### src/rtl/irq_controller_pkg.sv
// Shared definitions for the IO interrupt controller: FSM state codes, default sizing, source map.
package irq_controller_pkg;

  localparam int DEF_N_SOURCES = 8;
  localparam int DEF_ID_W      = 3;

  localparam logic [1:0] S_IDLE   = 2'd0;
  localparam logic [1:0] S_ASSERT = 2'd1;
  localparam logic [1:0] S_GAP    = 2'd2;

  localparam int IRQ_TIMER1 = 0;
  localparam int IRQ_TIMER2 = 1;
  localparam int IRQ_UART   = 2;
  localparam int IRQ_GPIO   = 3;

endpackage

### src/rtl/irq_prio_enc.sv
// Combinational lowest-index-wins priority encoder over the eligible interrupt set.
module irq_prio_enc #(
  parameter int N_SOURCES = 8,
  parameter int ID_W      = 3
) (
  input  logic [N_SOURCES-1:0] eligible,
  output logic [ID_W-1:0]      id,
  output logic                 any
);

  always_comb begin
    id  = '0;
    any = |eligible;
    // Scan downward so the lowest set index is the last one written.
    for (int i = N_SOURCES - 1; i >= 0; i--) begin
      if (eligible[i]) id = ID_W'(i);
    end
  end

endmodule

### src/rtl/irq_controller.sv
// Edge-detecting, maskable, fixed-priority interrupt controller with explicit CPU acknowledge.
module irq_controller
  import irq_controller_pkg::*;
#(
  parameter int N_SOURCES = DEF_N_SOURCES,
  parameter int ID_W      = DEF_ID_W
) (
  input  logic                 clk,
  input  logic                 reset,
  input  logic [N_SOURCES-1:0] irq_in,
  input  logic                 mask_we,
  input  logic [N_SOURCES-1:0] mask_data,
  input  logic                 int_ack,
  output logic                 int_out,
  output logic [ID_W-1:0]      int_id,
  output logic [N_SOURCES-1:0] pending_out,
  output logic [N_SOURCES-1:0] mask_out
);

  logic [1:0]           state_q, state_d;
  logic [N_SOURCES-1:0] irq_prev_q, irq_prev_d;
  logic [N_SOURCES-1:0] pending_q, pending_d;
  logic [N_SOURCES-1:0] mask_q, mask_d;
  logic [ID_W-1:0]      int_id_q, int_id_d;

  logic [N_SOURCES-1:0] irq_edge;
  logic [N_SOURCES-1:0] ack_clr;
  logic [N_SOURCES-1:0] eligible;
  logic [ID_W-1:0]      sel_id;
  logic                 sel_any;
  logic                 ack_acc;

  assign eligible = pending_q & ~mask_q;
  assign ack_acc  = (state_q == S_ASSERT) && int_ack;

  irq_prio_enc #(
    .N_SOURCES(N_SOURCES),
    .ID_W     (ID_W)
  ) u_prio_enc (
    .eligible(eligible),
    .id      (sel_id),
    .any     (sel_any)
  );

  always_ff @(posedge clk) begin
    if (!reset) begin
      state_q    <= S_IDLE;
      irq_prev_q <= '0;
      pending_q  <= '0;
      mask_q     <= '0;
      int_id_q   <= '0;
    end else begin
      state_q    <= state_d;
      irq_prev_q <= irq_prev_d;
      pending_q  <= pending_d;
      mask_q     <= mask_d;
      int_id_q   <= int_id_d;
    end
  end

  // Applying the ack clear before OR-ing in edges makes a same-cycle re-trigger win.
  always_comb begin
    irq_prev_d = irq_in;
    irq_edge   = irq_in & ~irq_prev_q;
    ack_clr    = ack_acc ? ({{(N_SOURCES-1){1'b0}}, 1'b1} << int_id_q) : '0;
    pending_d  = (pending_q & ~ack_clr) | irq_edge;
    mask_d     = mask_we ? mask_data : mask_q;
  end

  always_comb begin
    state_d = state_q;
    case (state_q)
      S_IDLE:   if (sel_any) state_d = S_ASSERT;
      S_ASSERT: if (int_ack) state_d = S_GAP;
      S_GAP:    state_d = S_IDLE;
      default:  state_d = S_IDLE;
    endcase
  end

  always_comb begin
    int_out  = (state_q == S_ASSERT);
    int_id_d = int_id_q;
    if (state_q == S_IDLE && sel_any) int_id_d = sel_id;
  end

  assign int_id      = int_id_q;
  assign pending_out = pending_q;
  assign mask_out    = mask_q;

endmodule

### config.mk
export PLATFORM = ihp-sg13g2
export DESIGN_NAME = irq_controller
export DESIGN_NICKNAME = d
export VERILOG_FILES = /design/src/rtl/irq_controller_pkg.sv /design/src/rtl/irq_prio_enc.sv /design/src/rtl/irq_controller.sv
export SDC_FILE = /design/constraint.sdc
export NUM_CORES = 1
export LEC_CHECK = 0
export BUFFER_PORTS_ARGS = -buffer_cell sg13g2_buf_2
export CORE_ASPECT_RATIO = 1.25
export CORE_MARGIN = 20
export CORE_UTILIZATION = 50
export CTS_BUF_LIST = sg13g2_buf_4
export CTS_CLUSTER_SIZE = 5
export DETAILED_ROUTE_END_ITERATION = 8
export PLACE_DENSITY = 0.83
export SLEW_MARGIN = 20
export SYNTH_ARGS = -nofsm -noshare
export SYNTH_HDL_FRONTEND = slang
export SYNTH_SLANG_ARGS = --single-unit
### constraint.sdc
create_clock -name clk -period 2.35 [get_ports clk]
set_input_delay 0.1175 -clock clk [delete_from_list [all_inputs] [get_ports clk]]
set_output_delay 0.1175 -clock clk [all_outputs]
set_load 0.005 [all_outputs]
==> results of run 1 <==
[cells by family (layout without fill, tap and decap cells)]
kind of cell | after synthesis | count (layout) | synth area share (%)
and+or+nand+nor | 73 | 73 | 27.8
other | 1 | 29 | 0.291
buffers and inverters | 17 | 68 | 5.09
AOI/OAI and AO/OA | 25 | 25 | 9.88
DFF | 29 | 29 | 57.0
[cell usage after synthesis (all sizes together)]
cell type,count,share of area [%]
nand2,15,4.4
nand2b,9,3.3
or2,1,0.36
o21ai,4,1.5
nor2b,12,5.4
nor2,15,4.4
a21oi,13,4.9
nor3,4,1.5
nor4,5,3.9
buf,5,2.4
a22oi,8,3.5
and2,8,2.9
dfrbpq,29,57
nand3,2,0.73
nand3b,2,1.0
inv,12,2.7
tiehi,1,0.29
[placed cells by master, fill, tap and decap left out, types with 8 or more instances in the layout]
cell	synthesis	layout
dfrbpq_1	29	29
nand2_1	15	15
buf_4	1	9
a21oi_1	12	12
buf_2	0	39
a22oi_1	8	8
nor2_1	15	15
and2_1	8	8
inv_1	11	14
nand2b_1	9	9
tiehi	1	29
[routing by layer]
| layer | vias up | track usage, % | routed length [µm] |
|---|---|---|---|
| Metal3 | 29 | 7.90 | 1850 |
| Metal5 | - | 0 | 0 |
| Metal1 | 630 | - | - |
| Metal4 | 0 | 0.0404 | 144 |
| Metal2 | 479 | 17.0 | 2810 |
[where the power goes]
part	switching (mW)	internal [mW]
Clock	0.115	0.143
Sequential	0.0197	0.707
Combinational	0.0621	0.0595
[final cells by class]
| cell class | instances | share of cell area (%) |
|---|---|---|
| Clock inverter | 3 | 0.514 |
| Sequential cell | 29 | 44.7 |
| Inverter | 12 | 2.11 |
| Clock buffer | 9 | 4.11 |
| Tie cell | 29 | 6.63 |
| Timing Repair Buffer | 44 | 12.3 |
| Multi-Input combinational cell | 98 | 29.6 |
[final timing paths]
check / cells after the start / endpoint / from / slack, ns
worst max-delay path: 5 / int_id[0]$_SDFFE_PN0P_ / pending_out[7]$_SDFF_PN0_ / 1.40
worst min-delay path: 2 / irq_prev_q[6]$_SDFF_PN0_ / irq_in[6] / 0.06
worst max register to register: 5 / int_id[0]$_SDFFE_PN0P_ / pending_out[7]$_SDFF_PN0_ / 1.40
worst min register to register: 2 / pending_out[2]$_SDFF_PN0_ / pending_out[2]$_SDFF_PN0_ / 0.32
[state kept, by name, summed over array words and instances (netlist names)]
name         count
state_q          2
irq_prev_q       8
mask_out         8
pending_out      8
int_id           3
==> metrics.md, run 1 <==
| Metric | Value |
|---|---|
| Synth Cell Area | roughly 2500 µm² |
| Initial Util | a little over half |
| Setup Skew | ~0.0039 ns |
| CTS HTree Levels | 3 |
| Antenna violations before repair | 0 |
| Max-slew violations | 0 |
| Maxcap violations | 0 |
| # nets final | ~240 |
| RSZ-0062 raised after global routing | no |
| Largest net degree at the start of global routing | 9 |
| Post-CTS Resized | 0 |
| Setup violators final | 0 |
| Pleak | ~110 nW |
| Post-DP Area | just over 3000 µm² |
| Tapcell count | 0 |
| Latest clock arrival within the worst-skew pair | around 0.21 ns |
| FMAX | 1050 MHz |
| TritonCTS buffer count | 9 |
| CTS sink count | 29 |
| CP Launch Type | flip-flop |
| Filler cells | around 250 |
| Die Y | 119 µm |
| First-pass GRT wire length | 7740 µm |
| Hold_buf cts | 0 |
| Hold Path Class | input pin to flip-flop |
| Row count | 20 |
| Fin util | ~67% |
| Min Clock Period, post-route | between 0.9 and 1 ns |
| Post-synthesis cell count | 145 |
| Residual DRC | 0 |
| Seq/Total Area, Yosys | a little under three fifths |
| CP top delay family | simple AND/OR/NAND/NOR gates |
| Crit path kind | flip-flop to flip-flop |
| Total vias in the final route | between 1,000 and 1,500 |
| Grt ovf | 0 |
| Measured slew at the worst slew-check pin | between 0.2 and 0.25 ns |
| Area occupied by multi-input gates | 940 µm² |
| Fin crit share | roughly two fifths |
| Hold slack | ~0.062 ns |
| CTS tree | done |
| Post-CTS setup buffers | 0 |
| Slowest CP cell | nor4_2 |
| Root Buffer | buf_4 |
| Starting DRT DRC Count | 60 |
| Pwr dens | 348 nW/µm² |
| Wire per inst | 21.5 µm |
| Register Area | 1420 µm² |
| Buf/Inv on CP | 0 |
| Critical Path Max Stage Delay | around 0.23 ns |
| I/O pin cnt | 40 |
| Post-synthesis average cell area | between 15 and 20 µm² |
| Via density per instance | 5.08 |
| Critical Path Fanout Max | 3 |
| GPL Wtd Cong | between 0.5 and 0.6 |
| Worst endpoint data arrival time | approximately 1.0 ns |
| Setup_tns | 0 ns |
| Worst setup margin | between 1 and 1.5 ns |
| Via count of the first global-routing pass | between 1,000 and 1,500 |
| Status | complete, no violations |
| Hpwl dp | 3990 µm |
| Pre-antenna DRT Iters | 4 |
| Clock Path Buffers | 2 |
| Proportion of layout cells with a drive suffix above 1 | around 27% |
| Die area | approximately 12,000 µm² |
| WP data required | 2.44 ns |
| Area Growth Syn to Fin | 27.3% |
| CP endpoint kind | flip-flop |
| #FFs+latches synth | 29 |
| Peak VDD IR | roughly 2.2 mV |
| Max-fanout violation count | 0 |
| Synth warnings | 1 |
| Final instance area | around 3200 µm² |
| Synth cell types | 23 |
| Core area | 4750 µm² |
| Clk slew on worst S/H paths | 0.04 ns |
| Antenna Nets Post-Route | 0 |
| Placement Setup Slack | between 1 and 1.5 ns |
| Final Non-Filler Cells | around 220 |
| Inst Count DP | ~210 |
| Port Buf Inserts | 39 |
| Drt total wl | 4810 µm |
| # diodes | 0 |
| Ordered list of cells on the worst path | nor2b_2, nor4_2, a21oi_2, nand3b_1, o21ai_1 |
| Total Power | between 1 and 1.5 mW |
| Hold Vio Cnt, Final | 0 |
| Tot GR Track Use | under 10% |
| Relative max-transition margin | 91.2% |
| Die W | roughly 100 µm |
Note: power is estimated with default switching activity, not from simulation.
==> inputs of run 2 (changes only) <==
--- a/config.mk
+++ b/config.mk
@@ -5,14 +5,15 @@
 export SDC_FILE = /design/constraint.sdc
 export NUM_CORES = 1
 export LEC_CHECK = 0
+export ABC_AREA = 1
 export BUFFER_PORTS_ARGS = -buffer_cell sg13g2_buf_2
 export CORE_ASPECT_RATIO = 1.25
 export CORE_MARGIN = 20
-export CORE_UTILIZATION = 50
+export CORE_UTILIZATION = 48
 export CTS_BUF_LIST = sg13g2_buf_4
 export CTS_CLUSTER_SIZE = 5
 export DETAILED_ROUTE_END_ITERATION = 8
-export PLACE_DENSITY = 0.83
+export PLACE_DENSITY = 0.84
 export SLEW_MARGIN = 20
 export SYNTH_ARGS = -nofsm -noshare
 export SYNTH_HDL_FRONTEND = slang
==> constraint.sdc (replaced) <==
create_clock -name clk -period 0.86 [get_ports clk]
set_input_delay 0.043 -clock clk [delete_from_list [all_inputs] [get_ports clk]]
set_output_delay 0.043 -clock clk [all_outputs]
set_load 0.005 [all_outputs]
==> run 2 against run 1 <==
Effect of this change: the run now ends with setup timing unresolved; worst setup slack got worse by 1.4 ns; clock power rose to 2.8 times the previous value; clock skew fell by 0.0019 ns; highest routed layer unchanged; utilization rose by 4.9 points; die area rose by 1.0%.
==> metrics.md, run 2 <==
| Metric | Value |
|---|---|
| Status | finished, violations left (was complete, no violations) |
| Failing checks | setup timing |
| Initial Util | 50.8% (was 52.5%) |
| WP data required | 0.95 ns (was 2.44 ns) |
| Critical Path Fanout Max | 3 (unchanged) |
| Metal3 WL | 1660 µm (was 1850 µm) |
| Final instance area | 3440 µm² (was 3180 µm²) |
| Seq/Total Area, Yosys | 58.4% (was 57.0%) |
| Top cells by area, synth | dfrbpq_1, o21ai_1, nand2_1 (was dfrbpq_1, nand2_1, nor2_1) |
| Tot GR Track Use | 6.01% (was 5.90%) |
| Die W | 104 µm (was 103 µm) |
| Min Clock Period, post-route | 0.869 ns (was 0.949 ns) |
| Antenna Nets Post-Route | 0 (unchanged) |
| Most common cell in the netlist | dfrbpq_1 (unchanged) |
| Setup Skew | 0.00200 ns (was 0.00391 ns) |
| Global routing usage on Metal2 | 18.0% (was 17.0%) |
| Die area | 12,400 µm² (was 12,300 µm²) |
| Synth cell types | 22 (was 23) |
| Hold slack | 0.0348 ns (was 0.0623 ns) |
| Worst endpoint data arrival time | 0.96 ns (was 1.04 ns) |
| CP top delay family | simple AND/OR/NAND/NOR gates (unchanged) |
| Area Growth Syn to Fin | 41.2% (was 27.3%) |
| CP Launch Type | flip-flop (unchanged) |
| GPL Wtd Cong | 0.499 (was 0.503) |
| Ordered list of cells on the worst path | inv_4, nand2_2, nand2_2, nand2b_2, o21ai_1, buf_1, a21oi_1 (was nor2b_2, nor4_2, a21oi_2, nand3b_1, o21ai_1) |
| Clk slew on worst S/H paths | 0.04 ns (about the same) |
| Post-synth top flop | dfrbpq_1 (unchanged) |
| Post-synth top cells | dfrbpq_1, nand2_1, o21ai_1, inv_1, nand3_1 (was dfrbpq_1, nand2_1, nor2_1, a21oi_1, inv_1) |
| Synth warnings | 1 (unchanged) |
| Relative max-transition margin | 93.7% (was 91.2%) |
| Hold Vio Cnt, Final | 0 (unchanged) |
| Switching power | 612 µW (was 196 µW) |
| Pleak | 107 nW (was 114 nW) |
| Proportion of layout cells with a drive suffix above 1 | 34.0% (was 27.2%) |
| Total vias in the final route | 1,220 (was 1,138) |
| Fin crit share | 101% (was 40.4%) |
| Antenna violations before repair | 0 (unchanged) |
| Combinational Power Share | 13.8% (was 11.0%) |
| Fin util | 71.7% (was 66.8%) |
| Yosys top cell by area | dfrbpq_1 (unchanged) |
| First-pass GRT wire length | 7660 µm (was 7740 µm) |
| Top cell by count, worst path | nand2_2 |
| Via density per instance | 4.88 (was 5.08) |
| Metal4 Track Usage GR | 0.282% (was 0.0404%) |
| CTS tree | done (unchanged) |
| Drt total wl | 5220 µm (was 4810 µm) |
| #FFs+latches synth | 29 (unchanged) |
| Metal3 usage | 7.37% (was 7.90%) |
| Seq pwr share | 63.8% (was 65.7%) |
| # nets final | 269 (was 243) |
| Wl on Metal2 | 3110 µm (was 2810 µm) |
| Pre-antenna DRT Iters | 4 (unchanged) |
| Post-DP Area | 2980 µm² (was 3030 µm²) |
| Hpwl dp | 3810 µm (was 3990 µm) |
| Max-slew violations | 0 (unchanged) |
| # diodes | 0 (unchanged) |
| CTS HTree Levels | 3 (unchanged) |
| RSZ-0062 raised after global routing | yes (was no) |
| Setup violators final | 1 (was 0) |
| CP endpoint kind | flip-flop (unchanged) |
| Slowest CP cell | dfrbpq_2 (was nor4_2) |
| Via count of the first global-routing pass | 1,181 (was 1,249) |
| Measured slew at the worst slew-check pin | 0.159 ns (was 0.221 ns) |
| Clock Path Buffers | 2 (unchanged) |
| Total Power | 3.17 mW (was 1.11 mW) |
| Post-synthesis average cell area | 16.7 µm² (was 17.2 µm²) |
| Most common cell after layout, fill and taps aside | buf_2 (unchanged) |
| Grt ovf | 0 (unchanged) |
| Top-area cell type share of the netlist area | 58.4% (was 57.0%) |
| Starting DRT DRC Count | 42 (was 60) |
| Most frequent cells in the layout | buf_2, tiehi, dfrbpq_1 (was buf_2, dfrbpq_1, tiehi) |
| Synth Cell Area | 2430 µm² (was 2490 µm²) |
| Worst setup margin | -0.00942 ns (was 1.40 ns) |
| Critical Path Max Stage Delay | 0.20 ns (was 0.23 ns) |
| Metal4 WL | 443 µm (was 144 µm) |
| Tapcell count | 0 (unchanged) |
| Row count | 20 (unchanged) |
| Wire per inst | 20.9 µm (was 21.5 µm) |
| Largest net degree at the start of global routing | 9 (unchanged) |
| FMAX | 1150 MHz (was 1050 MHz) |
| Core area | 4790 µm² (was 4750 µm²) |
| Latest clock arrival within the worst-skew pair | 0.21 ns (about the same) |
| Pwr dens | 924 nW/µm² (was 348 nW/µm²) |
| Buf/Inv on CP | 2 (was 0) |
| Post-synthesis cell count | 146 (was 145) |
| Hold Path Class | input pin to flip-flop (unchanged) |
| Max-fanout violation count | 0 (unchanged) |
| Switch share | 19.3% (was 17.8%) |
| GRT Max-Usage Layer | Metal2 (unchanged) |
| Die Y | 120 µm (was 119 µm) |
| CTS sink count | 29 (unchanged) |
| Crit path kind | flip-flop to flip-flop (unchanged) |
| Internal power | 2.56 mW (was 909 µW) |
| Placement Setup Slack | 0.00810 ns (was 1.42 ns) |
| Residual DRC | 0 (unchanged) |
| Peak VDD IR | 14.0 mV (was 2.20 mV) |
| TritonCTS buffer count | 9 (unchanged) |
| Clock share of power | 22.4% (was 23.3%) |
| Port Buf Inserts | 39 (unchanged) |
| Root Buffer | buf_4 (unchanged) |
| Maxcap violations | 0 (unchanged) |
| I/O pin cnt | 40 (unchanged) |
==> run 2: metrics by stage <==
| step | TNS, ns | std cells |
|---|---|---|
| 2_1_floorplan | 0 | 174 |
| 3_3_place_gp | 0 | 215 |
| 3_5_place_dp | 0 | 215 |
| 4_1_cts | 0 | 240 |
| 5_1_grt | -0.364 | 250 |
| 6_report | -0.00942 | 250 |
==> run 2: kinds of logic after synthesis <==
kind of cell,synth area share [%]
simple gates,21.6
buf+inv,7.76
flops,58.4
compound gates,12.0
other cells,0.298
==> run 2: area by class of cell <==
type / instances / area, µm²
clock buffer: 9 / 131
clock inverter: 3 / 16.3
fill: 227 / 1350
inverter: 22 / 142
multi-input combinational: 90 / 833
sequential: 29 / 1430
tie: 29 / 210
timing repair buffer: 68 / 671
==> run 2: path summary, 6_finish.rpt <==
check | startpoint | endpoint | slack [ns] | cells past startpoint
max | mask_out[4]$_SDFFE_PN0P_ | state_q[0]$_SDFFE_PN0P_ | -0.009 | 7
min | reset | int_id[0]$_SDFFE_PN0P_ | 0.03 | 3
max reg2reg | mask_out[4]$_SDFFE_PN0P_ | state_q[0]$_SDFFE_PN0P_ | -0.009 | 7
min reg2reg | irq_prev_q[6]$_SDFF_PN0_ | pending_out[6]$_SDFF_PN0_ | 0.26 | 1
==> run 2: timing repair <==
action                     4_1_cts  5_1_grt
pin swaps                        2        7
hold buffers                    11        0
gates resized for setup          2       14
hold endpoints to repair        10        0
setup endpoints to repair        1       13
setup buffers                    2       10
==> run 2: metal layers <==
| layer | part of all wire [%] | vias up |
|---|---|---|
| Metal5 | 0 | - |
| Metal4 | 8.5 | 0 |
| Metal3 | 32 | 58 |
| Metal2 | 60 | 491 |
| Metal1 | - | 671 |
==> run 2: power by group through the flow <==
stage / logic (mW) / clock network, mW / registers (mW)
after floorplan: 0.211 / 0 / 2.02
after global placement: 0.348 / 0 / 2.02
after detailed placement: 0.356 / 0 / 2.03
after CTS: 0.394 / 0.740 / 2.01
after global routing: 0.488 / 0.798 / 2.03
final: 0.439 / 0.711 / 2.02
==> run 2: worst reg2reg max path: cells and delay by family, from the launching register on <==
kind | cells | stage delay (ns)
simple gates | 3 | 0.22
flops | 1 | 0.20
compound gates | 2 | 0.20
buf+inv | 2 | 0.14
==> inputs of run 3 (changes only) <==
--- a/config.mk
+++ b/config.mk
@@ -7,12 +7,12 @@
 export LEC_CHECK = 0
 export ABC_AREA = 1
 export BUFFER_PORTS_ARGS = -buffer_cell sg13g2_buf_2
-export CORE_ASPECT_RATIO = 1.25
 export CORE_MARGIN = 20
 export CORE_UTILIZATION = 48
 export CTS_BUF_LIST = sg13g2_buf_4
 export CTS_CLUSTER_SIZE = 5
 export DETAILED_ROUTE_END_ITERATION = 8
+export HOLD_SLACK_MARGIN = 0.15
 export PLACE_DENSITY = 0.84
 export SLEW_MARGIN = 20
 export SYNTH_ARGS = -nofsm -noshare
==> run 3 against run 2 <==
Effect of this change: the run still ends with setup timing unresolved; first-iteration DRC count increased by 100%; flip-flop and latch count stayed put; non-clock buffer count rose by 8; clock-buffer cell count unchanged; via count is 3.1% higher; sequential share of layout area fell by 1.9 points; utilization rose by 3.3 points; design area increased by 4.9%; global-route usage grew 0.12 points; sequential power barely moved; cell count up 3.2%; clock skew is 0.0045 ns higher.
==> metrics.md, run 3 (synthesis results as in run 2) <==
| Metric | Value |
|---|---|
| First-pass GRT wire length | 8040 µm (was 7660 µm) |
| Measured slew at the worst slew-check pin | 0.165 ns (was 0.159 ns) |
| Starting DRT DRC Count | 84 (was 42) |
| Worst setup margin | -0.00456 ns (was -0.00942 ns) |
| Largest net degree at the start of global routing | 9 (unchanged) |
| Grt ovf | 0 (unchanged) |
| Placement Setup Slack | 0.0114 ns (was 0.00810 ns) |
| Status | finished, violations left (unchanged) |
| Total vias in the final route | 1,258 (was 1,220) |
| Clock Path Buffers | 2 (unchanged) |
| WP data required | 0.95 ns (about the same) |
| Latest clock arrival within the worst-skew pair | 0.22 ns (was 0.21 ns) |
| Relative max-transition margin | 93.4% (was 93.7%) |
| Critical Path Max Stage Delay | 0.20 ns (about the same) |
| Min Clock Period, post-route | 0.865 ns (was 0.869 ns) |
| Hold Path Class | input pin to flip-flop (unchanged) |
| Core area | 4800 µm² (was 4790 µm²) |
| Worst endpoint data arrival time | 0.95 ns (was 0.96 ns) |
| CP Launch Type | flip-flop (unchanged) |
| Die W | 111 µm (was 104 µm) |
| Proportion of layout cells with a drive suffix above 1 | 33.7% (was 34.0%) |
| Antenna violations before repair | 0 (unchanged) |
| Hpwl dp | 3710 µm (was 3810 µm) |
| CTS tree | done (unchanged) |
| Clk slew on worst S/H paths | 0.04 ns (about the same) |
| Max-fanout violation count | 0 (unchanged) |
| GPL Wtd Cong | 0.520 (was 0.499) |
| Hold Vio Cnt, Final | 0 (unchanged) |
| # nets final | 277 (was 269) |
| Critical Path Fanout Max | 3 (unchanged) |
| Row count | 18 (was 20) |
| CTS HTree Levels | 3 (unchanged) |
| RSZ-0062 raised after global routing | yes (unchanged) |
| Fin crit share | 101% (about the same) |
| CTS sink count | 29 (unchanged) |
| Ordered list of cells on the worst path | inv_2, nand2_2, and2_2, nand2_2, nor2_2, nor2b_2, nand2_2, o21ai_1, nor2_1 (was inv_4, nand2_2, nand2_2, nand2b_2, o21ai_1, buf_1, a21oi_1) |
| Residual DRC | 0 (unchanged) |
| Setup Skew | 0.00654 ns (was 0.00200 ns) |
| Pleak | 101 nW (was 107 nW) |
| Via density per instance | 4.88 (about the same) |
| Die area | 12,400 µm² (about the same) |
| Buf/Inv on CP | 1 (was 2) |
| Max-slew violations | 0 (unchanged) |
| Filler cells | 214 (was 227) |
| I/O pin cnt | 40 (unchanged) |
| Initial Util | 50.7% (was 50.8%) |
| FMAX | 1160 MHz (was 1150 MHz) |
| Pwr dens | 889 nW/µm² (was 924 nW/µm²) |
| Root Buffer | buf_4 (unchanged) |
| Port Buf Inserts | 39 (unchanged) |
| Pre-antenna DRT Iters | 4 (unchanged) |
| Combinational Power Share | 14.5% (was 13.8%) |
| Hold_buf cts | 22 (was 11) |
| TritonCTS buffer count | 9 (unchanged) |
| Tot GR Track Use | 6.12% (was 6.01%) |
| Failing checks | setup timing (unchanged) |
| Via count of the first global-routing pass | 1,267 (was 1,181) |
| Wire per inst | 20.6 µm (was 20.9 µm) |
| Setup violators final | 1 (unchanged) |
| Switch share | 19.2% (was 19.3%) |
| Antenna Nets Post-Route | 0 (unchanged) |
| Area Growth Syn to Fin | 48.1% (was 41.2%) |
| Clock share of power | 22.5% (was 22.4%) |
| Top cell by count, worst path | nand2_2 (unchanged) |
| Crit path kind | flip-flop to flip-flop (unchanged) |
| # diodes | 0 (unchanged) |
| Seq pwr share | 63.1% (was 63.8%) |
| Most frequent cells in the layout | buf_2, tiehi, dlygate4sd3_1, dfrbpq_1, o21ai_1 (was buf_2, tiehi, dfrbpq_1) |
| Tapcell count | 0 (unchanged) |
| Maxcap violations | 0 (unchanged) |
| Peak VDD IR | 13.8 mV (was 14.0 mV) |
| Hold slack | 0.0637 ns (was 0.0348 ns) |
| Flop2flop setup slack | -0.005 ns (was -0.009 ns) |
| CP top delay family | simple AND/OR/NAND/NOR gates (unchanged) |
| Switching power | 614 µW (was 612 µW) |
| Die Y | 111 µm (was 120 µm) |
| CP endpoint kind | flip-flop (unchanged) |
| Drt total wl | 5310 µm (was 5220 µm) |
| Slowest CP cell | dfrbpq_2 (unchanged) |
| Most common cell after layout, fill and taps aside | buf_2 (unchanged) |
| Internal power | 2.59 mW (was 2.56 mW) |
==> run 3: cell count changes in the layout (fill, tap and decap cells not counted), moves of 2 or more <==
cell | before | now
nand2_2 | 11 | 13
nand2_1 | 19 | 17
dlygate4sd3_1 | 11 | 21
buf_1 | 17 | 14
==> run 3: what timing repair did <==
action / 4_1_cts / 5_1_grt
pin swaps: 0 / 10
endpoints found under the setup margin: 1 / 16
setup buffers: 0 / 8
resized for setup: 2 / 15
endpoints found under the hold margin: 26 / 3
==> run 3: worst reg2reg max path, stage by stage, from the launching register on <==
cell and delay [ns]:
dfrbpq_2 0.20, inv_2 0.04, nand2_2 0.03, and2_2 0.11, nand2_2 0.07, nor2_2 0.07, nor2b_2 0.05, nand2_2 0.04
o21ai_1 0.05, nor2_1 0.07
==> run 3: worst paths after layout <==
check,start,end,cells after the start
min,reset,pending_out[2]$_SDFF_PN0_,3
min reg2reg,irq_prev_q[1]$_SDFF_PN0_,pending_out[1]$_SDFF_PN0_,1
max reg2reg,mask_out[3]$_SDFFE_PN0P_,int_id[1]$_SDFFE_PN0P_,9
max,mask_out[3]$_SDFFE_PN0P_,int_id[1]$_SDFFE_PN0P_,9
==> run 3: stage by stage <==
step           cells  total power [mW]  utilization, %  area (µm²)  TNS (ns)
3_5_place_dp     216              2.39            62.5        3000         0
5_1_grt          258              3.34            75.1        3600    -0.347
6_report         258              3.20            75.1        3600  -0.00456
4_1_cts          250              3.17            73.2        3510         0
3_3_place_gp     216              2.38            62.5        3000         0
2_1_floorplan    174              2.23               -        2640         0
==> run 3: power groups by stage <==
stage	Sequential (mW)	Clock, mW	Combinational [mW]
final	2.02	0.720	0.463
after global routing	2.03	0.791	0.519
after detailed placement	2.03	0	0.361
after CTS	2.01	0.731	0.423
after floorplan	2.02	0	0.211
after global placement	2.02	0	0.356
==> run 3: final cells by class <==
type / instances / area [µm²] / area share [%]
inverter: 22 / 138 / 3.83
clock inverter: 3 / 16.3 / 0.453
clock buffer: 9 / 131 / 3.63
tie: 29 / 210 / 5.84
multi-input combinational: 90 / 836 / 23.2
sequential: 29 / 1440 / 39.8
timing repair buffer: 76 / 836 / 23.2
==> run 3: per-layer routing <==
metal	global-route usage, %	vias up	wire, µm
Metal4	0	0	81
Metal3	9.23	17	2150
Metal1	-	689	-
Metal2	16.2	552	3070
Metal5	0	-	0
